### src/rtl/nibble_serial_subtractor_pkg.sv
// Shared definitions for the nibble-serial subtractor: slice width and FSM state encoding.
package nibble_serial_subtractor_pkg;

  localparam int unsigned SLICE_W = 4;

  typedef enum logic [1:0] {
    StIdle = 2'd0,
    StRun  = 2'd1,
    StDone = 2'd2
  } state_e;

endpackage

### src/rtl/nibble_sub_slice.sv
// Combinational 4-bit slice computing x + ~y + cin with carry lookahead.
module nibble_sub_slice
  import nibble_serial_subtractor_pkg::*;
(
  input  logic [SLICE_W-1:0] x,
  input  logic [SLICE_W-1:0] y,
  input  logic               cin,
  output logic [SLICE_W-1:0] d,
  output logic               cout
);

  logic [SLICE_W-1:0] yn;
  logic [SLICE_W-1:0] g;
  logic [SLICE_W-1:0] p;
  logic [SLICE_W:0]   c;

  assign yn = ~y;
  assign g  = x & yn;
  assign p  = x ^ yn;

  // Every carry is derived from generate/propagate terms and cin, not rippled.
  assign c[0] = cin;
  assign c[1] = g[0] | (p[0] & cin);
  assign c[2] = g[1] | (p[1] & g[0]) | (p[1] & p[0] & cin);
  assign c[3] = g[2] | (p[2] & g[1]) | (p[2] & p[1] & g[0]) | (p[2] & p[1] & p[0] & cin);
  assign c[4] = g[3] | (p[3] & g[2]) | (p[3] & p[2] & g[1]) | (p[3] & p[2] & p[1] & g[0])
              | (p[3] & p[2] & p[1] & p[0] & cin);

  assign d    = p ^ c[SLICE_W-1:0];
  assign cout = c[SLICE_W];

endmodule

### src/rtl/nibble_serial_subtractor.sv
// Serial a - b, one nibble per cycle through a single shared slice, with valid/ready handshakes.
module nibble_serial_subtractor
  import nibble_serial_subtractor_pkg::*;
#(
  parameter int unsigned WIDTH = 16
) (
  input  logic             clk,
  input  logic             rst,
  input  logic             in_valid,
  output logic             in_ready,
  input  logic [WIDTH-1:0] a,
  input  logic [WIDTH-1:0] b,
  output logic             out_valid,
  input  logic             out_ready,
  output logic [WIDTH-1:0] diff,
  output logic             borrow,
  output logic             ovf,
  output logic             zero
);

  localparam int unsigned NSlices = WIDTH / SLICE_W;
  localparam int unsigned IdxW    = $clog2(NSlices);
  localparam int unsigned LastIdx = NSlices - 1;

  state_e             state_q;
  logic [IdxW-1:0]    idx_q;
  logic               carry_q;
  logic [WIDTH-1:0]   a_q, b_q, diff_q, diff_d;
  logic               borrow_q, ovf_q, zero_q, in_ready_q, out_valid_q;
  logic [SLICE_W-1:0] slice_x, slice_y, slice_d;
  logic               slice_cout;
  logic               last_slice;

  assign slice_x    = a_q[idx_q*SLICE_W +: SLICE_W];
  assign slice_y    = b_q[idx_q*SLICE_W +: SLICE_W];
  assign last_slice = (idx_q == IdxW'(LastIdx));

  nibble_sub_slice u_slice (
    .x    (slice_x),
    .y    (slice_y),
    .cin  (carry_q),
    .d    (slice_d),
    .cout (slice_cout)
  );

  always_comb begin
    diff_d = diff_q;
    diff_d[idx_q*SLICE_W +: SLICE_W] = slice_d;
  end

  always_ff @(posedge clk) begin
    if (rst) begin
      state_q     <= StIdle;
      idx_q       <= '0;
      carry_q     <= 1'b0;
      a_q         <= '0;
      b_q         <= '0;
      diff_q      <= '0;
      borrow_q    <= 1'b0;
      ovf_q       <= 1'b0;
      zero_q      <= 1'b0;
      in_ready_q  <= 1'b1;
      out_valid_q <= 1'b0;
    end else begin
      unique case (state_q)
        StIdle: begin
          if (in_valid) begin
            a_q        <= a;
            b_q        <= b;
            idx_q      <= '0;
            carry_q    <= 1'b1;
            in_ready_q <= 1'b0;
            state_q    <= StRun;
          end
        end
        StRun: begin
          diff_q  <= diff_d;
          carry_q <= slice_cout;
          if (last_slice) begin
            // Flags use the just-computed top nibble, since diff_q is not yet updated.
            borrow_q    <= ~slice_cout;
            ovf_q       <= (a_q[WIDTH-1] ^ b_q[WIDTH-1]) & (slice_d[SLICE_W-1] ^ a_q[WIDTH-1]);
            zero_q      <= (diff_d == '0);
            out_valid_q <= 1'b1;
            state_q     <= StDone;
          end else begin
            idx_q <= idx_q + 1'b1;
          end
        end
        StDone: begin
          if (out_ready) begin
            out_valid_q <= 1'b0;
            in_ready_q  <= 1'b1;
            state_q     <= StIdle;
          end
        end
        default: begin
          out_valid_q <= 1'b0;
          in_ready_q  <= 1'b1;
          state_q     <= StIdle;
        end
      endcase
    end
  end

  assign in_ready  = in_ready_q;
  assign out_valid = out_valid_q;
  assign diff      = diff_q;
  assign borrow    = borrow_q;
  assign ovf       = ovf_q;
  assign zero      = zero_q;

endmodule

### config.mk
export PLATFORM = ihp-sg13g2
export DESIGN_NAME = nibble_serial_subtractor
export DESIGN_NICKNAME = d
export VERILOG_FILES = /design/src/rtl/nibble_serial_subtractor_pkg.sv /design/src/rtl/nibble_sub_slice.sv /design/src/rtl/nibble_serial_subtractor.sv
export SDC_FILE = /design/constraint.sdc
export NUM_CORES = 1
export LEC_CHECK = 0
export CORE_ASPECT_RATIO = 1.75
export CORE_UTILIZATION = 50
export DETAILED_ROUTE_END_ITERATION = 10
export DONT_BUFFER_PORTS = 1
export MAX_ROUTING_LAYER = Metal4
export PLACE_DENSITY = 0.68
export SLEW_MARGIN = 15
export SYNTH_ARGS = -nofsm -noshare
export SYNTH_HDL_FRONTEND = slang
export SYNTH_SLANG_ARGS = --single-unit
### constraint.sdc
create_clock -name clk -period 3.5 [get_ports clk]
set_input_delay 0.35 -clock clk [delete_from_list [all_inputs] [get_ports clk]]
set_output_delay 0.35 -clock clk [all_outputs]
set_load 0.02 [all_outputs]
### ihp-sg13g2_excerpts/config.mk
# Excerpt of ihp-sg13g2/config.mk
# A value set with ?= is a default, which the design's own settings replace.
export DONT_USE_CELLS += \
sg13g2_lgcp_1 \
sg13g2_sighold \
sg13g2_slgcp_1 \
sg13g2_dfrbp_2
export CORE_MARGIN ?= 17.5
export PLACE_DENSITY ?= 0.65
export MIN_ROUTING_LAYER    ?= Metal2
export MAX_ROUTING_LAYER    ?= Metal5
### ihp-sg13g2_excerpts/tech.lef
# Excerpt of ihp-sg13g2/lef/sg13g2_tech.lef
LAYER Metal1
  TYPE ROUTING ;
  DIRECTION HORIZONTAL ;
  PITCH 0.42 ;
  WIDTH 0.16 ;
END Metal1
LAYER Metal2
  TYPE ROUTING ;
  DIRECTION VERTICAL ;
  PITCH 0.48 ;
  WIDTH 0.20 ;
END Metal2
LAYER Metal3
  TYPE ROUTING ;
  DIRECTION HORIZONTAL ;
  PITCH 0.42 ;
  WIDTH 0.20 ;
END Metal3
LAYER Metal4
  TYPE ROUTING ;
  DIRECTION VERTICAL ;
  PITCH 0.48 ;
  WIDTH 0.20 ;
END Metal4
LAYER Metal5
  TYPE ROUTING ;
  DIRECTION HORIZONTAL ;
  PITCH 0.42 ;
  WIDTH 0.20 ;
END Metal5
# Excerpt of ihp-sg13g2/lef/sg13g2_stdcell.lef
SITE CoreSite
  CLASS CORE ;
  SIZE 0.48 BY 3.78 ;
END CoreSite
### ihp-sg13g2_excerpts/setRC.tcl
# Excerpt of ihp-sg13g2/setRC.tcl
# kohm/um and pF/um, for estimates until the routed wires are extracted.
set_layer_rc -layer Metal2 -resistance 2.53519E-03 -capacitance 1.69121E-04
set_layer_rc -layer Metal3 -resistance 1.54329E-03 -capacitance 1.82832E-04
set_layer_rc -layer Metal4 -resistance 6.31424E-04 -capacitance 1.66454E-04
set_layer_rc -layer Metal5 -resistance 6.84051E-04 -capacitance 8.57431E-05
set_wire_rc -signal -resistance 2.07259E-03 -capacitance 1.73072E-04
set_wire_rc -clock -resistance 2.48603E-03 -capacitance 1.44812E-04
### ihp-sg13g2_excerpts/cells.lib
/* An excerpt, not the whole library; the values are those that the flow read. Cells: for some kinds
   of gate, the type with the most total area after synthesis of the first run. Some cells of the
   worst setup path after layout of the first run are included. Delay tables are given for some arcs
   of that path, cut to the rows and columns near its slews and loads. Where several tables fit an
   arc's edges, the slowest sets its delay; tables that set no delay on this path are left out.
   Further tables are examples, with their first few index points only. Other cells, attributes and
   tables are omitted. */
/* ihp-sg13g2/lib/sg13g2_stdcell_typ_1p20V_25C.lib */
library (sg13g2_stdcell_typ_1p20V_25C) {
  delay_model : table_lookup;
  capacitive_load_unit (1,pf);
  leakage_power_unit : "1pW";
  time_unit : "1ns";
  voltage_unit : "1V";
  input_threshold_pct_fall : 50;
  input_threshold_pct_rise : 50;
  nom_temperature : 25;
  nom_voltage : 1.2;
  output_threshold_pct_fall : 50;
  output_threshold_pct_rise : 50;
  slew_lower_threshold_pct_fall : 20;
  slew_lower_threshold_pct_rise : 20;
  slew_upper_threshold_pct_fall : 80;
  slew_upper_threshold_pct_rise : 80;
  operating_conditions (sg13g2_stdcell_typ_1p20V_25C) {
    process : 1;
    temperature : 25;
    voltage : 1.2;
  }
  power_lut_template (POWER_7x7ds1) {
    variable_1 : input_transition_time;
    variable_2 : total_output_net_capacitance;
  }
  lu_table_template (TIMING_DELAY_7x7ds1) {
    variable_1 : input_net_transition;
    variable_2 : total_output_net_capacitance;
  }
  power_lut_template (passive_POWER_7x1ds1) {
    variable_1 : input_transition_time;
  }
  cell (sg13g2_a21o_1) {
    area : 12.7008;
    pin (X) {
      direction : "output";
      function : "((A1*A2)+B1)";
      timing () {
        related_pin : "A1";
        timing_sense : positive_unate;
        timing_type : combinational;
        when : "!B1";
        cell_rise (TIMING_DELAY_7x7ds1) {
          index_1 ("0.0966, 0.174, 0.3294");
          index_2 ("0.001, 0.0234, 0.039");
          values ( \
            "0.116643, 0.187459, 0.231451", \
            "0.142067, 0.214006, 0.258032", \
            "0.179515, 0.252822, 0.297045" \
          );
        }
      }
    }
    pin (A1) {
      direction : "input";
      capacitance : 0.00271758;
      rise_capacitance : 0.00270998;
      fall_capacitance : 0.00272519;
    }
    pin (A2) {
      direction : "input";
      capacitance : 0.00280734;
      rise_capacitance : 0.00285139;
      fall_capacitance : 0.00276328;
    }
    pin (B1) {
      direction : "input";
      capacitance : 0.00263163;
      rise_capacitance : 0.00269596;
      fall_capacitance : 0.00256731;
    }
  }
  cell (sg13g2_a21oi_1) {
    area : 9.072;
    cell_leakage_power : 114.477;
    pin (Y) {
      direction : "output";
      function : "!((A1*A2)+B1)";
    }
    pin (A1) {
      direction : "input";
      capacitance : 0.00301392;
      rise_capacitance : 0.00298592;
      fall_capacitance : 0.00304192;
    }
    pin (A2) {
      direction : "input";
      capacitance : 0.00304949;
      rise_capacitance : 0.00309582;
      fall_capacitance : 0.00300316;
    }
    pin (B1) {
      direction : "input";
      capacitance : 0.00287829;
      rise_capacitance : 0.0029488;
      fall_capacitance : 0.00280779;
    }
  }
  cell (sg13g2_and2_1) {
    area : 9.072;
    pin (X) {
      direction : "output";
      function : "(A*B)";
      timing () {
        related_pin : "B";
        timing_sense : positive_unate;
        timing_type : combinational;
        cell_fall (TIMING_DELAY_7x7ds1) {
          index_1 ("0.0186, 0.0966, 0.174");
          index_2 ("0.001, 0.0234");
          values ( \
            "0.0614448, 0.117965", \
            "0.0973659, 0.155017", \
            "0.120862, 0.179861" \
          );
        }
      }
    }
    pin (A) {
      direction : "input";
      capacitance : 0.00254256;
      rise_capacitance : 0.00254437;
      fall_capacitance : 0.00254074;
    }
    pin (B) {
      direction : "input";
      capacitance : 0.00253612;
      rise_capacitance : 0.0025895;
      fall_capacitance : 0.00248274;
    }
  }
  cell (sg13g2_buf_1) {
    area : 7.2576;
    pin (X) {
      direction : "output";
      function : "A";
      timing () {
        related_pin : "A";
        timing_sense : positive_unate;
        timing_type : combinational;
        cell_rise (TIMING_DELAY_7x7ds1) {
          index_1 ("0.0966, 0.174, 0.3294");
          index_2 ("0.0648, 0.108");
          values ( \
            "0.26469, 0.385024", \
            "0.286279, 0.406452", \
            "0.317797, 0.437829" \
          );
        }
      }
    }
    pin (A) {
      direction : "input";
      capacitance : 0.00226339;
      rise_capacitance : 0.00229273;
      fall_capacitance : 0.00223405;
    }
  }
  cell (sg13g2_dfrbpq_1) {
    area : 48.9888;
    cell_leakage_power : 510.516;
    pin (Q) {
      direction : "output";
      function : "IQ";
      timing () {
        related_pin : "CLK";
        timing_sense : non_unate;
        timing_type : rising_edge;
        cell_rise (TIMING_DELAY_7x7ds1) {
          index_1 ("0.0186, 0.0966");
          index_2 ("0.001, 0.0234, 0.039");
          values ( \
            "0.156312, 0.221556, 0.264872", \
            "0.193883, 0.259702, 0.303134" \
          );
        }
      }
    }
    pin (CLK) {
      direction : "input";
      capacitance : 0.00276968;
      rise_capacitance : 0.00296935;
      fall_capacitance : 0.00253673;
      internal_power () {
        rise_power (passive_POWER_7x1ds1) {
          index_1 ("0.0186, 0.0966");
          values ( \
            "0.0110468, 0.0106605" \
          );
        }
      }
    }
    pin (D) {
      direction : "input";
      capacitance : 0.00141962;
      rise_capacitance : 0.00140953;
      fall_capacitance : 0.00142972;
    }
    pin (RESET_B) {
      direction : "input";
      capacitance : 0.00508666;
      rise_capacitance : 0.00509659;
      fall_capacitance : 0.00507838;
    }
    ff (IQ,IQN) {
      clear : "RESET_B'";
      clocked_on : "CLK";
      next_state : "D";
    }
  }
  cell (sg13g2_mux4_1) {
    area : 38.1024;
    pin (X) {
      direction : "output";
      function : "(A0*(!S0*!S1))+(A1*(S0*!S1))+(A2*(!S0*S1))+(A3*(S0*S1))";
      timing () {
        related_pin : "S0";
        timing_sense : negative_unate;
        timing_type : combinational;
        when : "(A2 * !A3 * S1)";
        cell_fall (TIMING_DELAY_7x7ds1) {
          index_1 ("0.3294, 0.6408, 1.263");
          index_2 ("0.001, 0.0234");
          values ( \
            "0.296848, 0.377372", \
            "0.352369, 0.433161", \
            "0.432988, 0.514317" \
          );
        }
      }
    }
    pin (A0) {
      direction : "input";
      capacitance : 0.0027824;
      rise_capacitance : 0.00282588;
      fall_capacitance : 0.00273892;
    }
    pin (A1) {
      direction : "input";
      capacitance : 0.00275974;
      rise_capacitance : 0.00280055;
      fall_capacitance : 0.00271894;
    }
    pin (A2) {
      direction : "input";
      capacitance : 0.00278105;
      rise_capacitance : 0.0028228;
      fall_capacitance : 0.0027393;
    }
    pin (A3) {
      direction : "input";
      capacitance : 0.00284281;
      rise_capacitance : 0.00288339;
      fall_capacitance : 0.00280222;
    }
    pin (S0) {
      direction : "input";
      capacitance : 0.00824878;
      rise_capacitance : 0.00983066;
      fall_capacitance : 0.0066669;
    }
    pin (S1) {
      direction : "input";
      capacitance : 0.00501805;
      rise_capacitance : 0.0050733;
      fall_capacitance : 0.0049628;
    }
  }
  cell (sg13g2_nand2_1) {
    area : 7.2576;
    cell_leakage_power : 81.2456;
    pin (Y) {
      direction : "output";
      function : "!(A*B)";
      internal_power () {
        related_pin : "B";
        rise_power (POWER_7x7ds1) {
          index_1 ("0.0186, 0.0966, 0.174");
          index_2 ("0.001, 0.0234");
          values ( \
            "0.00191815, 0.00206323", \
            "0.00176814, 0.00192937", \
            "0.00188254, 0.00186873" \
          );
        }
      }
    }
    pin (A) {
      direction : "input";
      capacitance : 0.00288593;
      rise_capacitance : 0.00292764;
      fall_capacitance : 0.00284422;
    }
    pin (B) {
      direction : "input";
      capacitance : 0.00297812;
      rise_capacitance : 0.00309603;
      fall_capacitance : 0.0028602;
    }
  }
  cell (sg13g2_nand4_1) {
    area : 10.8864;
    pin (Y) {
      direction : "output";
      function : "!(A*B*C*D)";
      timing () {
        related_pin : "C";
        timing_sense : negative_unate;
        timing_type : combinational;
        cell_fall (TIMING_DELAY_7x7ds1) {
          index_1 ("0.0186, 0.0966");
          index_2 ("0.0234, 0.039");
          values ( \
            "0.257114, 0.379621", \
            "0.287102, 0.410026" \
          );
        }
      }
    }
    pin (A) {
      direction : "input";
      capacitance : 0.00287103;
      rise_capacitance : 0.00290247;
      fall_capacitance : 0.00283958;
    }
    pin (B) {
      direction : "input";
      capacitance : 0.00301034;
      rise_capacitance : 0.00310698;
      fall_capacitance : 0.00291369;
    }
    pin (C) {
      direction : "input";
      capacitance : 0.00302907;
      rise_capacitance : 0.00313842;
      fall_capacitance : 0.00291972;
    }
    pin (D) {
      direction : "input";
      capacitance : 0.00299934;
      rise_capacitance : 0.00312127;
      fall_capacitance : 0.00287742;
    }
  }
  cell (sg13g2_o21ai_1) {
    area : 9.072;
    pin (Y) {
      direction : "output";
      function : "!((A1+A2)*B1)";
      timing () {
        related_pin : "A1";
        timing_sense : negative_unate;
        timing_type : combinational;
        cell_rise (TIMING_DELAY_7x7ds1) {
          index_1 ("0.0186, 0.0966, 0.174, 0.3294, 0.6408, 1.263");
          index_2 ("0.001, 0.0234");
          values ( \
            "0.0668415, 0.223627", \
            "0.0953483, 0.256032", \
            "0.113884, 0.283765", \
            "0.14018, 0.334521", \
            "0.177062, 0.419033", \
            "0.230108, 0.545586" \
          );
        }
      }
    }
    pin (A1) {
      direction : "input";
      capacitance : 0.00337155;
      rise_capacitance : 0.00346418;
      fall_capacitance : 0.00327892;
    }
    pin (A2) {
      direction : "input";
      capacitance : 0.0033406;
      rise_capacitance : 0.00352754;
      fall_capacitance : 0.00315366;
    }
    pin (B1) {
      direction : "input";
      capacitance : 0.00320963;
      rise_capacitance : 0.00329962;
      fall_capacitance : 0.00311964;
    }
  }
}
== Word level (Yosys, flattened, before mapping) ==
Index checks and enable logic that the tools add are counted.

* Register bits after elaboration: 58
* Bits of input ports: 36
* Output and inout bits: 21
* Logic and storage cells: 86

* $add $sub $neg: 2
* Eq/ne operators: 7
* Shift-type cells: 4
* Multiplexer cells: 16
* Bitwise gates (word level): 36
* Reduce and logical (&&, ||, !) cells: 10

{| class="wikitable"
|+ Operators with widths
! operator !! count
|-
| $neg A4 Y34 || 1
|-
| $shift A4 B34 Y16 const A || 1
|-
| $shiftx A4 B34 Y16 || 1
|-
| $shiftx A16 B5 Y4 || 2
|-
| $and A1 B1 Y1 || 17
|-
| $bwmux W16 || 1
|-
| $logic_not A16 Y1 || 1
|-
| $reduce_and A3 Y1 || 4
|-
| $mux W2 || 5
|-
| $or A1 B1 Y1 || 10
|-
| $ne A2 B2 Y1 const B || 4
|-
| $xor A4 B4 Y4 || 2
|-
| $pmux W1 S3 || 2
|-
| $pmux W2 S3 || 1
|-
| $reduce_and A2 Y1 || 3
|-
| $mux W1 || 5
|-
| $and A4 B4 Y4 || 1
|-
| $eq A2 B2 Y1 const B || 2
|-
| $not A4 Y4 || 1
|-
| $pmux W2 S2 || 1
|-
| $not A1 Y1 || 3
|-
| $add A2 B1 Y2 const B || 1
|-
| $eq A2 B1 Y1 const B || 1
|-
| $logic_not A2 Y1 || 1
|-
| 3 further kinds || 4
|}

== Longest topological paths before layout ==
Gate-level depths: netlist of the first run.

* Word-level depth: 11
* Mapped depth: 9
* Depth with buffers taken out: 7

== By module ==
Synthesis of the first run repeated with hierarchy kept, for this count alone.

* Cell total of the unflattened synthesis: 326
* Area, all modules: 5432.2 um2

{| class="wikitable"
|+ By module, submodules not included
! module !! times used !! cells each !! area each (um2) !! seq. area each (um2)
|-
| nibble_serial_subtractor || 1 || 301 || 5171.0 || 2841.4
|-
| nibble_sub_slice || 1 || 25 || 261.3 || 0.0
|}

== Worst setup path before layout of the first run ==
OpenSTA, ideal clock, no wires.

* Kind: register to register
* From: register idx_q[0]
* To: register ovf_q, in the netlist ovf
* Setup time: 0.131 ns
* Arrival time: 1.336 ns
* Required time: 3.369 ns
* Slack: 2.032 ns
* Cell stages (with the launch flop): 9
* Path buffers: 1
* Clock period less this slack: 1.468 ns
* Cells stage by stage: dfrbpq_1 -> buf_16 -> mux4_1 -> nand2b_1 -> and2_1 -> o21ai_1 -> nand4_1 -> mux2_1 -> a21oi_2

* Cells in the longest elaborated chain, start to end: 10
* Elaborated cells on any way between the ends: 18
* Classes of those cells: 1 x eq/ne; 2 x shift; 14 x bitwise; 1 x reduce/logical

{| class="wikitable"
|+ RTL lines
! item !! RTL line !! text
|-
| start: declaration || nibble_serial_subtractor.sv:26 || <nowiki>logic [IdxW-1:0] idx_q;</nowiki>
|-
| start signal: assignment || nibble_serial_subtractor.sv:87 || <nowiki>idx_q <= idx_q + 1'b1;</nowiki>
|-
| $shiftx A16 B5 Y4 || nibble_serial_subtractor.sv:35 || <nowiki>assign slice_y = b_q[idx_q*SLICE_W +: SLICE_W];</nowiki>
|-
| $not A4 Y4 || nibble_sub_slice.sv:17 || <nowiki>assign yn = ~y;</nowiki>
|-
| $xor A4 B4 Y4 / $and A4 B4 Y4 (equally long branches) || nibble_sub_slice.sv:19, nibble_sub_slice.sv:18 ||
|-
| $and A1 B1 Y1 || nibble_sub_slice.sv:25 || <nowiki>assign c[3] = g[2] | (p[2] & g[1]) | (p[2] & p[1] & g[0]) | (p[2] & p[1] & p[0] & cin);</nowiki>
|-
| $or A1 B1 Y1 / $and A1 B1 Y1 (equally long branches) (2 in a row) || nibble_sub_slice.sv:25 ||
|-
| $or A1 B1 Y1 || nibble_sub_slice.sv:25 ||
|-
| $xor A4 B4 Y4 || nibble_sub_slice.sv:29 || <nowiki>assign d = p ^ c[SLICE_W-1:0];</nowiki>
|-
| $xor A1 B1 Y1 || nibble_serial_subtractor.sv:82 || <nowiki>ovf_q <= (a_q[WIDTH-1] ^ b_q[WIDTH-1]) & (slice_d[SLICE_W-1] ^ a_q[WIDTH-1]);</nowiki>
|-
| $and A1 B1 Y1 || nibble_serial_subtractor.sv:82 ||
|-
| end signal: assignment || nibble_serial_subtractor.sv:82 ||
|-
| end: declaration || nibble_serial_subtractor.sv:29 || <nowiki>logic borrow_q, ovf_q, zero_q, in_ready_q, out_valid_q;</nowiki>
|}

Several ways; a longest one is shown, not always the timed one.
A chain may end at the register's enable or synchronous reset.

== Final worst setup path of the first run ==
* From: register idx_q[0]
* To: register zero_q, in the netlist zero

* Cells in the longest elaborated chain, start to end: 11
* Elaborated cells on any way between the ends: 28
* Classes of those cells: 1 x add/sub; 1 x eq/ne; 4 x shift; 1 x mux; 19 x bitwise; 2 x reduce/logical

{| class="wikitable"
|+ RTL lines
! item !! RTL line !! text
|-
| $shiftx A16 B5 Y4 || nibble_serial_subtractor.sv:35 ||
|-
| $not A4 Y4 || nibble_sub_slice.sv:17 ||
|-
| $xor A4 B4 Y4 / $and A4 B4 Y4 (equally long branches) || nibble_sub_slice.sv:19, nibble_sub_slice.sv:18 ||
|-
| $and A1 B1 Y1 || nibble_sub_slice.sv:25 ||
|-
| $or A1 B1 Y1 / $and A1 B1 Y1 (equally long branches) (2 in a row) || nibble_sub_slice.sv:25 ||
|-
| $or A1 B1 Y1 || nibble_sub_slice.sv:25 ||
|-
| $xor A4 B4 Y4 || nibble_sub_slice.sv:29 ||
|-
| $shiftx A4 B34 Y16 || nibble_serial_subtractor.sv:48 || <nowiki>diff_d[idx_q*SLICE_W +: SLICE_W] = slice_d;</nowiki>
|-
| $bwmux W16 || nibble_serial_subtractor.sv:48 ||
|-
| $logic_not A16 Y1 || nibble_serial_subtractor.sv:83 || <nowiki>zero_q <= (diff_d == '0);</nowiki>
|-
| end signal: assignment || nibble_serial_subtractor.sv:83 ||
|-
| end: declaration || nibble_serial_subtractor.sv:29 ||
|}

Several ways; a longest one is shown, not always the timed one.

== Use of the excerpt's cells after synthesis of the first run ==
{| class="wikitable"
|+ Instances and area
! library cell !! count !! area (um2)
|-
| dfrbpq_1 || 58 || 2841.4
|-
| nand2_1 || 83 || 602.4
|-
| a21oi_1 || 50 || 453.6
|-
| mux4_1 || 8 || 304.8
|-
| buf_1 || 13 || 94.3
|-
| o21ai_1 || 8 || 72.6
|-
| a21o_1 || 3 || 38.1
|-
| and2_1 || 3 || 27.2
|-
| nand4_1 || 2 || 21.8
|-
| types not in the excerpt (22) || 96 || 928.9
|-
| total || 324 || 5385.0
|}

== Slew, load and delay along the final worst setup path of the first run ==
Extracted parasitics: loads include the wires, and delays are computed at the effective capacitance, not at the whole load.

* Kind: register to register
* Launch clock arrival: 0.3281 ns

{| class="wikitable"
|+ Arc by arc
! library cell !! timing arc !! transitions !! input wire delay (ns) !! input slew (ns) !! fanout !! output load (pF) !! cell delay (ns)
|-
| dfrbpq_1 || CLK -> Q || rise -> rise || 0.0000 || 0.0329 || 8 || 0.0306 || 0.2482
|-
| buf_1 || A -> X || rise -> rise || 0.0003 || 0.1294 || 8 || 0.0928 || 0.3506
|-
| mux4_1 || S0 -> X || rise -> fall || 0.0023 || 0.3800 || 5 || 0.0209 || 0.3774
|-
| nand2b_1 || A_N -> Y || fall -> fall || 0.0002 || 0.1033 || 2 || 0.0070 || 0.1226
|-
| and2_1 || B -> X || fall -> fall || 0.0000 || 0.0594 || 3 || 0.0118 || 0.1077
|-
| o21ai_1 || A1 -> Y || fall -> rise || 0.0001 || 0.0464 || 1 || 0.0050 || 0.1051
|-
| nand4_1 || C -> Y || rise -> fall || 0.0000 || 0.0860 || 6 || 0.0316 || 0.3470
|-
| o21ai_1 || A1 -> Y || fall -> rise || 0.0004 || 0.3649 || 1 || 0.0052 || 0.1816
|-
| a21o_1 || A1 -> X || rise -> rise || 0.0001 || 0.1228 || 1 || 0.0021 || 0.1287
|}

* Arrival time: 2.3002 ns
* Required time: 3.7148 ns
* Slack: 1.4146 ns

==> metrics.cfg, run 1 <==
[run_status]
status=complete, but fails checks
violations=fanout limit

[setup_path]
worst-setup-path-type=reg -> reg
cp_max_fo=8
critPathArrivalTime_ps=2300
cp-start-kind=register
worstSetupEndpointType=register
required_arrival_time_at_the_worst_endpoint_ps=3710

[pwr]
switchingPower_uw=285
power_share_of_the_sequential_group=0.591
cellLeakagePower_nw=285
clockPowerShare=0.335
cellInternalPower_mw=1.33
cellPowerDensity_nw_per_um2=264
power.ir.vdd_worst_mv=2.41
share_comb_of_total_power=0.074
switching_share=0.176

[layout]
number_of_antenna_cells_inserted=0
syn_to_final_growth_pct=13.6
finish.utilization=0.595
drive_gt1_frac=0.0528
num-nets-final=430

[cts]
cts_max_path_buffers=2
number_of_buffers_inserted_by_post_cts_setup_repair=0
cts_resized=0
cts_hold_buffers=0
cts_root_buf=sg13g2_buf_4
clkSinkCount=58
cts_inserted_buffers=17
htreeDepth=4
clk_pin_slew_worst_paths_ps=30
clock_tree_from_tritoncts=built
clock_latency_ps=330

[routing]
post_drt_via_cell_ratio=5.74
route.detailed.drc=0
first_pass_iters=4
antenna_left=0
wirelength_um=10100
metal4WireLength_um=362
routedLengthmetal2_um=6290
drc_marker_count_from_the_first_detailed_route_iteration=152
num_vias=2285
routed_length_per_placed_instance_um=25.3
wl_metal3_um=3430

[floorplan]
dieArea_um2=19500
design.portCount=57
num_tap_cells=0
die_h_um=172
start_util=0.523
die_width_um=113
core_region_um2=10300
floorplan.rows=35

[grt]
grt_antenna_before_repair=0
wire_length_of_the_first_global_routing_pass_um=15700
globalRouteTotalUtil=0.107
global_route.overflow_total=0
grt_max_degree=59
first_global_vias=2236

[placement]
hpwlAfterDp_um=7800
gpl.final_weighted_congestion=0.600
placement.io_buffers=0

[sta]
timing_worst_slew_pin_value_ps=380
setup_viol_count_final=0
slew-limit-headroom=0.848
layout_worst_path_cycle_share=0.596
max_clock_freq_ghz=0.480
final.setup.tns_ps=0
fanout_violations=1
final-hold-violation-count=0
post-route-min-period_ps=2090
worst_clock_skew_ps=7.03
final_max_slew_viol_count=0
rsz0062_at_grt=no

[yosys]
ys_seq_elements=58
synth.avg_cell_area_um2=16.6
ys.warnings.count=1
syn_area_um2=5390
sequential_cell_area_fraction_in_the_yosys_report=0.528
syn-instance-count=324
netlist-cell-type-count=31

[min_path]
timing.hold.worst.class=in -> reg

[job]
max_cap_viol_count=0

-- cell usage in the layout (no fill, tap or decap), types with 4 or more instances in the layout --
cell	count
sg13g2_a21oi_1	50
sg13g2_buf_1	11
sg13g2_buf_8	16
sg13g2_dfrbpq_1	58
sg13g2_inv_1	13
sg13g2_mux4_1	8
sg13g2_nand2_1	83
sg13g2_nand2b_1	11
sg13g2_nor2_1	30
sg13g2_nor2b_1	9
sg13g2_nor3_1	13
sg13g2_o21ai_1	8
sg13g2_tiehi	58
sg13g2_xnor2_1	4
-- logic make-up after synthesis --
family / Yosys count / share of synthesized area
AO/OA/AOI/OAI: 66 / 0.116
XOR/XNOR: 5 / 0.0135
buffers and inverters: 24 / 0.0418
flip-flops: 58 / 0.528
multiplexers: 9 / 0.0600
other: 1 / 0.00135
AND/OR/NAND/NOR: 161 / 0.240
-- critical path: stages, from the launching register on --
cell and delay (ps):
sg13g2_dfrbpq_1 250, sg13g2_buf_1 350, sg13g2_mux4_1 380, sg13g2_nand2b_1 120, sg13g2_and2_1 110, sg13g2_o21ai_1 110, sg13g2_nand4_1 350, sg13g2_o21ai_1 180
sg13g2_a21o_1 130
-- power by group through the flow --
stage          combinational (mW)  sequential (mW)  clock [mW]
6_report                    0.120            0.956       0.542
2_1_floorplan               0.103            0.957           0
4_1_cts                     0.119            0.956       0.553
3_3_place_gp                0.116            0.964           0
3_5_place_dp                0.119            0.965           0
5_1_grt                     0.134            0.958       0.585
-- layout make-up --
| cell class | instances | area (um^2) |
|---|---|---|
| fillers | 562 | 4170 |
| flip-flops and latches | 58 | 2840 |
| multi-input cells | 241 | 2310 |
| clock inverters | 6 | 32.7 |
| clock buffers | 17 | 392 |
| inverters | 7 | 38.1 |
| tie cells | 58 | 421 |
| repair buffers | 11 | 79.8 |
-- metal layers --
layer,vias to the layer above,GRT usage,share of wire
Metal5,-,-,0
Metal4,0,0,0.036
Metal3,41,0.0925,0.34
Metal2,1010,0.231,0.62
Metal1,1234,-,-
-- metrics by stage --
stage / std cells / worst slack [ps] / power, mW / cell area [um^2] / hold WS [ps]
floorplan: 381 / 2030 / 1.06 / 5800 / 277
global placement: 375 / 1490 / 1.08 / 5690 / 284
detailed placement: 375 / 1450 / 1.08 / 5690 / 290
CTS: 398 / 1440 / 1.63 / 6120 / 82.5
global route: 398 / 1310 / 1.68 / 6120 / 51.1
finish: 398 / 1410 / 1.62 / 6120 / 74.5
-- sequential cells by signal, indices dropped and copies added, names as in the netlist --
register / cells
in_ready: 1
idx_q: 2
state_q: 2
zero: 1
a_q: 16
borrow: 1
ovf: 1
diff: 16
b_q: 16
out_valid: 1
carry_q: 1
-- final timing paths --
kind,cells past startpoint,end,slack [ps],start
hold / removal,1,diff[7],70,rst
hold reg to reg,2,a_q[0],300,a_q[0]
setup / recovery,8,zero,1410,idx_q[0]
setup reg to reg,8,zero,1410,idx_q[0]
-- cells in the mapped netlist --
cell	instances	area, um^2
sg13g2_nand2_1	83	602
sg13g2_dfrbpq_1	58	2840
sg13g2_a21oi_1	50	454
sg13g2_nor2_1	30	218
sg13g2_buf_1	13	94.3
sg13g2_nor3_1	13	118
sg13g2_nand2b_1	11	99.8
sg13g2_nor2b_1	9	81.6
sg13g2_mux4_1	8	305
sg13g2_o21ai_1	8	72.6
sg13g2_inv_1	7	38.1
sg13g2_xnor2_1	4	58.1
sg13g2_a21o_1	3	38.1
sg13g2_a22oi_1	3	32.5
sg13g2_and2_1	3	27.2
sg13g2_nor2b_2	3	38.1
sg13g2_nand4_1	2	21.8
sg13g2_nor4_1	2	21.8
sg13g2_or3_1	2	25.4
sg13g2_a21oi_2	1	14.5
sg13g2_a221oi_1	1	14.5
sg13g2_and3_1	1	12.7
sg13g2_buf_16	1	45.4
sg13g2_buf_2	1	9.07
sg13g2_buf_4	1	14.5
sg13g2_buf_8	1	23.6
sg13g2_mux2_1	1	18.1
sg13g2_or2_1	1	9.07
sg13g2_or4_1	1	14.5
sg13g2_tiehi	1	7.26
sg13g2_xor2_1	1	14.5
(Power assumes the default switching activity.)
==> inputs of run 2 (changes only) <==
- ABC_AREA: default -> 1
- PLACE_DENSITY: 0.68 -> 0.7
- clock period: 3.5 -> 1.9 ns (I/O delays scaled with it)
==> run 2 against run 1 <==
  * The flow still finishes with violations (fanout limit)
  * Utilization grew 4.5 points
  * Clock skew decreased by 1.4 ps
  * Clock power rose by 83%
  * Setup slack lost 1300 ps
  * Register-to-register slack lost 1300 ps
  * Via count up 23%
  * Critical path type unchanged
  * Largest cell class unchanged
  * Highest routed layer unchanged
==> metrics.cfg, run 2 <==
[setup_path]
critPathMaxStageDelay_ps=250
cp-start-kind=register
critPathArrivalTime_ps=1970
cp_max_fo=8
required_arrival_time_at_the_worst_endpoint_ps=2110
worstSetupEndpointType=register
worst_path_most_repeated_cell=sg13g2_nor2_1
worstPathCellList=buf_2, nand3_1, nand2_1, nor2_1, nor2_1, a21oi_1, xnor2_1, o21ai_1, nor2_1, nand2_1, nor2_2, nand2_1, nor2_1, nand2_2, a21oi_2
crit_buf_inv=1
cp_top_family=simple AND/OR/NAND/NOR gates
worst-setup-path-type=reg -> reg
slowest_stage=sg13g2_dfrbpq_2

[yosys]
synthFlopType=sg13g2_dfrbpq_1
sequential_cell_area_fraction_in_the_yosys_report=0.500
ys_seq_elements=58
yosys-top-cells-count=61 x sg13g2_a21oi_1, 61 x sg13g2_o21ai_1, 58 x sg13g2_dfrbpq_1, 57 x sg13g2_inv_1, 44 x sg13g2_nand2_1
netlist-cell-type-count=27
syn_area_um2=5690
netlist.top_cell.by_area=sg13g2_dfrbpq_1
ys.warnings.count=1
synth.top_cells.by_area=sg13g2_dfrbpq_1 50%, sg13g2_a21oi_1 9.7%, sg13g2_o21ai_1 9.7%
netlist.area_leader.share=0.500
syn-instance-count=393
synth.avg_cell_area_um2=14.5

[layout]
multi_input_area_um2=2280
syn_to_final_growth_pct=22.6
fillCellCount=612
layout_commonest_cell=sg13g2_inv_1
most_used_cells_in_the_layout_excluding_fill_and_tap_cells=62 x sg13g2_inv_1, 61 x sg13g2_a21oi_1, 61 x sg13g2_o21ai_1, 58 x sg13g2_tiehi, 56 x sg13g2_dfrbpq_1
drive_gt1_frac=0.0835
num-nets-final=547
postLayoutCellArea_um2=6980
number_of_antenna_cells_inserted=0
seq_area_um2=2840

[cts]
cts_max_path_buffers=2
clk_pin_slew_worst_paths_ps=30
htreeDepth=4
cts_root_buf=sg13g2_buf_4
clock_tree_from_tritoncts=built
clock_latency_ps=330
cts_inserted_buffers=17
clkSinkCount=58

[floorplan]
start_util=0.521
core_region_um2=10900
design.portCount=57
die_h_um=176
num_tap_cells=0
dieArea_um2=20400
floorplan.rows=36
die_width_um=116

[pwr]
power.ir.vdd_worst_mv=5.93
cellLeakagePower_nw=273
cellPowerDensity_nw_per_um2=458

[job]
max_cap_viol_count=0

[routing]
routed_length_per_placed_instance_um=21.8
route.detailed.drc=0
num_vias=2817
wirelength_um=11200
post_drt_via_cell_ratio=5.47
drc_marker_count_from_the_first_detailed_route_iteration=200
first_pass_iters=4
antenna_left=0

[placement]
gpl.final_weighted_congestion=0.612
dp_worst_setup_slack_ps=-6.75
dpl_cell_area_um2=6120
hpwlAfterDp_um=8680
placement.io_buffers=0

[grt]
wire_length_of_the_first_global_routing_pass_um=17900
global_route.overflow_total=0
globalRouteTotalUtil=0.111
grt_max_degree=17
grt_antenna_before_repair=0
first_global_vias=2782

[sta]
fanout_violations=1
layout_worst_path_cycle_share=0.927
post-route-min-period_ps=1760
max_clock_freq_ghz=0.568
worst_clock_skew_ps=5.64
worst_case_setup_margin_in_the_final_layout_ps=138
setup_viol_count_final=0
timing_worst_slew_pin_value_ps=312
hold_slack_ps=10.6
slew-limit-headroom=0.875
final-hold-violation-count=0
final_max_slew_viol_count=0

[run_status]
status=complete, but fails checks
violations=fanout limit

[min_path]
timing.hold.worst.class=in -> reg

==> run 2: cell count changes after synthesis, sizes merged, moves of 5 or more <==
| cell | before | now |
|---|---|---|
| a21oi | 51 | 62 |
| buf | 17 | 22 |
| inv | 7 | 58 |
| mux4 | 8 | 0 |
| nand2 | 83 | 55 |
| nand2b | 11 | 2 |
| nand3 | 0 | 13 |
| nor2b | 12 | 1 |
| o21ai | 8 | 61 |
==> run 2: area by class of cell <==
cell class | instances | share of cell area
Sequential cell | 58 | 0.408
Clock buffer | 17 | 0.0562
Inverter | 58 | 0.0473
Tie cell | 58 | 0.0603
Multi-Input combinational cell | 254 | 0.327
Timing Repair Buffer | 64 | 0.0970
Clock inverter | 6 | 0.00468
==> run 2: worst register-to-register path: cells and delay by family, from the launching register on <==
kind / cells / stage delay (ps)
AND/OR/NAND/NOR: 10 / 720
AO/OA/AOI/OAI: 3 / 300
flip-flops: 1 / 250
XOR/XNOR: 1 / 210
buffers and inverters: 1 / 140
==> run 2: cells by family (layout without fill, tap and decap cells) <==
logic type             count (synthesis)  in the layout  share of synthesized area
AO/OA/AOI/OAI                        132            132                      0.215
AND/OR/NAND/NOR                      116            116                      0.169
buffers and inverters                 80            145                     0.0998
flip-flops                            58             58                      0.500
XOR/XNOR                               6              6                     0.0153
other                                  1             58                    0.00128
==> run 2: metrics by stage <==
step | cells | utilization | total power [mW] | TNS, ps
3_5_place_dp | 463 | 0.561 | 2.17 | -6.75
2_1_floorplan | 450 | - | 2.08 | 0
3_3_place_gp | 463 | 0.561 | 2.16 | 0
4_1_cts | 501 | 0.622 | 3.20 | 0
6_report | 515 | 0.640 | 3.20 | 0
5_1_grt | 515 | 0.640 | 3.34 | -3.91
==> run 2: final timing paths <==
check	slack, ps	endpoint	from	depth (start not counted)
worst max register to register	140	zero	idx_q[1]	15
worst min-delay path	10	a_q[3]	a[3]	2
worst min register to register	290	a_q[3]	a_q[3]	2
worst max-delay path	140	zero	idx_q[1]	15
==> run 2: layer usage <==
layer   track usage  routed length (um)  vias to the layer above
Metal1            -                   -                     1517
Metal2        0.234                6620                     1243
Metal5            -                   0                        -
Metal4            0                 459                        0
Metal3        0.102                4140                       57
==> run 2: repair_timing <==
item                                    4_1_cts  5_1_grt
pin swaps                                     0        3
hold endpoints to repair                     23        8
setup buffers                                 0        6
gates resized for setup                       1        5
endpoints found under the setup margin        1        3
cloned                                        0        0
hold buffers                                 15        8
==> run 2: where the power goes <==
group          internal (mW)  switching, mW
logic                  0.152          0.251
registers               1.75         0.0518
clock network          0.642          0.348
total                   2.55          0.652
==> inputs of run 3 (changes only) <==
- GPL_TIMING_DRIVEN: default -> 0
- PLACE_DENSITY: 0.7 -> 0.79
- SLEW_MARGIN: 15 -> default
==> run 3 against run 2 <==
  * Routed wire length is 20% higher
  * The flow still finishes with violations (fanout limit)
  * Sequential share of layout area is 2.9 points lower
  * Via count is 13% higher
  * Highest routed layer unchanged
  * Register-to-register slack worse by 99 ps
  * Largest cell class unchanged
  * Clock-buffer cell count stayed put
  * Sequential cell count stayed put
  * Combinational power is 26% higher
  * Maximum frequency is 5.3% lower
  * Die area stayed put
==> metrics.cfg, run 3 (synthesized netlist as in run 2, its figures left out) <==
[placement]
hpwlAfterDp_um=9840
gpl.final_weighted_congestion=0.627
placement.io_buffers=0
placed_cells_incl_taps=471

[sta]
slew-limit-headroom=0.895
rsz0062_at_grt=yes
fanout_violations=1
max_clock_freq_ghz=0.537
hold_slack_ps=15.2
post-route-min-period_ps=1860
final-hold-violation-count=0
worst_clock_skew_ps=4.33
setup_viol_count_final=0
layout_worst_path_cycle_share=0.979
final_max_slew_viol_count=0
timing_worst_slew_pin_value_ps=263

[grt]
globalRouteTotalUtil=0.128
first_global_vias=2915
metal4_usage=0.00164
grt_antenna_before_repair=0
grt.busiest_layer=Metal2
use_metal2=0.280
gr_util_metal3=0.109
wire_length_of_the_first_global_routing_pass_um=20100
global_route.overflow_total=0
grt_max_degree=17

[pwr]
clockPowerShare=0.302
share_comb_of_total_power=0.154
cellPowerDensity_nw_per_um2=441
cellInternalPower_mw=2.61
power_share_of_the_sequential_group=0.544
switchingPower_uw=705
power.ir.vdd_worst_mv=5.43
switching_share=0.213
cellLeakagePower_nw=266

[layout]
most_used_cells_in_the_layout_excluding_fill_and_tap_cells=63 x sg13g2_inv_1, 61 x sg13g2_o21ai_1, 60 x sg13g2_a21oi_1, 58 x sg13g2_tiehi, 56 x sg13g2_dfrbpq_1
drive_gt1_frac=0.111
number_of_antenna_cells_inserted=0
final_cells=548
num-nets-final=580
layout_commonest_cell=sg13g2_inv_1
syn_to_final_growth_pct=32.1

[setup_path]
critPathArrivalTime_ps=2060
worst-setup-path-type=reg -> reg
slowest_stage=sg13g2_dfrbpq_2
worstSetupEndpointType=register
critPathMaxStageDelay_ps=240
worstPathCellList=inv_8, nand2_2, buf_8, buf_16, o21ai_1, nor2_2, xnor2_1, buf_1, inv_1, nand2_2, nand2_2, nand2_2, nand2_2, xnor2_1, buf_1, nor3_1, a21oi_1, a21oi_1
r2r_slack_ps=40
crit_buf_inv=6
worst_path_most_repeated_cell=sg13g2_nand2_2
cp-start-kind=register
cp_top_family=buffers and inverters
cp_max_fo=8
required_arrival_time_at_the_worst_endpoint_ps=2100

[run_status]
violations=fanout limit
status=complete, but fails checks

[floorplan]
die_h_um=176
floorplan.rows=36
design.portCount=57
num_tap_cells=0
start_util=0.521
dieArea_um2=20400
core_region_um2=10900
die_width_um=116

[cts]
cts_inserted_buffers=17
clock_latency_ps=330
cts_root_buf=sg13g2_buf_4
cts_max_path_buffers=2
clkSinkCount=58
clock_tree_from_tritoncts=built
clk_pin_slew_worst_paths_ps=30
htreeDepth=4

[routing]
drc_marker_count_from_the_first_detailed_route_iteration=270
post_drt_via_cell_ratio=5.83
wl_metal3_um=4670
routedLengthmetal2_um=7600
antenna_left=0
metal4WireLength_um=1160
first_pass_iters=5
wirelength_um=13400
route.detailed.drc=0
num_vias=3196
routed_length_per_placed_instance_um=24.5

[job]
max_cap_viol_count=0

[min_path]
timing.hold.worst.class=in -> reg

-- run 3: cell count changes in the layout (fill, tap and decap cells not counted), sizes merged --
cell,before,now
dlygate4sd3,23,30
buf,58,84
-- run 3: path summary, 6_finish.rpt --
path	from	end	depth (start not counted)
worst max-delay path	idx_q[1]	ovf	18
worst min-delay path	b[9]	b_q[9]	2
worst max register to register	idx_q[1]	ovf	18
worst min register to register	a_q[3]	a_q[3]	2
-- run 3: cell type report --
| cell class | instances | area (um^2) |
|---|---|---|
| sequential | 58 | 2840 |
| clock buffer | 17 | 392 |
| inverter | 58 | 328 |
| timing repair buffer | 75 | 914 |
| clock inverter | 6 | 32.7 |
| buffer | 22 | 263 |
| multi-input combinational | 254 | 2320 |
| tie | 58 | 421 |
| fill | 518 | 3390 |
-- run 3: power groups by stage --
stage / sequential [mW] / combinational, mW / clock, mW
floorplan: 1.80 / 0.283 / 0
detailed placement: 1.82 / 0.374 / 0
finish: 1.80 / 0.511 / 1.00
global placement: 1.81 / 0.346 / 0
global route: 1.81 / 0.562 / 1.08
CTS: 1.80 / 0.437 / 1.01
-- run 3: worst reg2reg max path: cells and delay by family, from the launching register on --
kind            cells  stage delay (ps)
compound gates      3              280
buf+inv             6              470
flops               1              240
xor+xnor            2              290
simple gates        7              460
-- run 3: metrics by stage --
stage | power, mW | util | setup slack (ps) | cell area (um^2) | setup TNS, ps
floorplan | 2.08 | - | 341 | 6100 | 0
global placement | 2.16 | 0.559 | -9.20 | 6100 | -9.20
detailed placement | 2.19 | 0.573 | -146 | 6250 | -146
CTS | 3.25 | 0.655 | 7.29 | 7140 | 0
global route | 3.45 | 0.689 | -40.8 | 7510 | -76.3
finish | 3.31 | 0.689 | 39.3 | 7510 | 0
-- run 3: layer usage --
| metal | part of all wire | vias to the layer above |
|---|---|---|
| Metal1 | - | 1589 |
| Metal2 | 0.57 | 1424 |
| Metal3 | 0.35 | 183 |
| Metal4 | 0.086 | 0 |
| Metal5 | 0 | - |
-- run 3: what timing repair did --
item	4_1_cts	5_1_grt
endpoints found under the hold margin	24	6
pin swaps	4	21
resized for setup	5	26
hold buffers	24	6
endpoints found under the setup margin	3	7
setup buffers	8	16
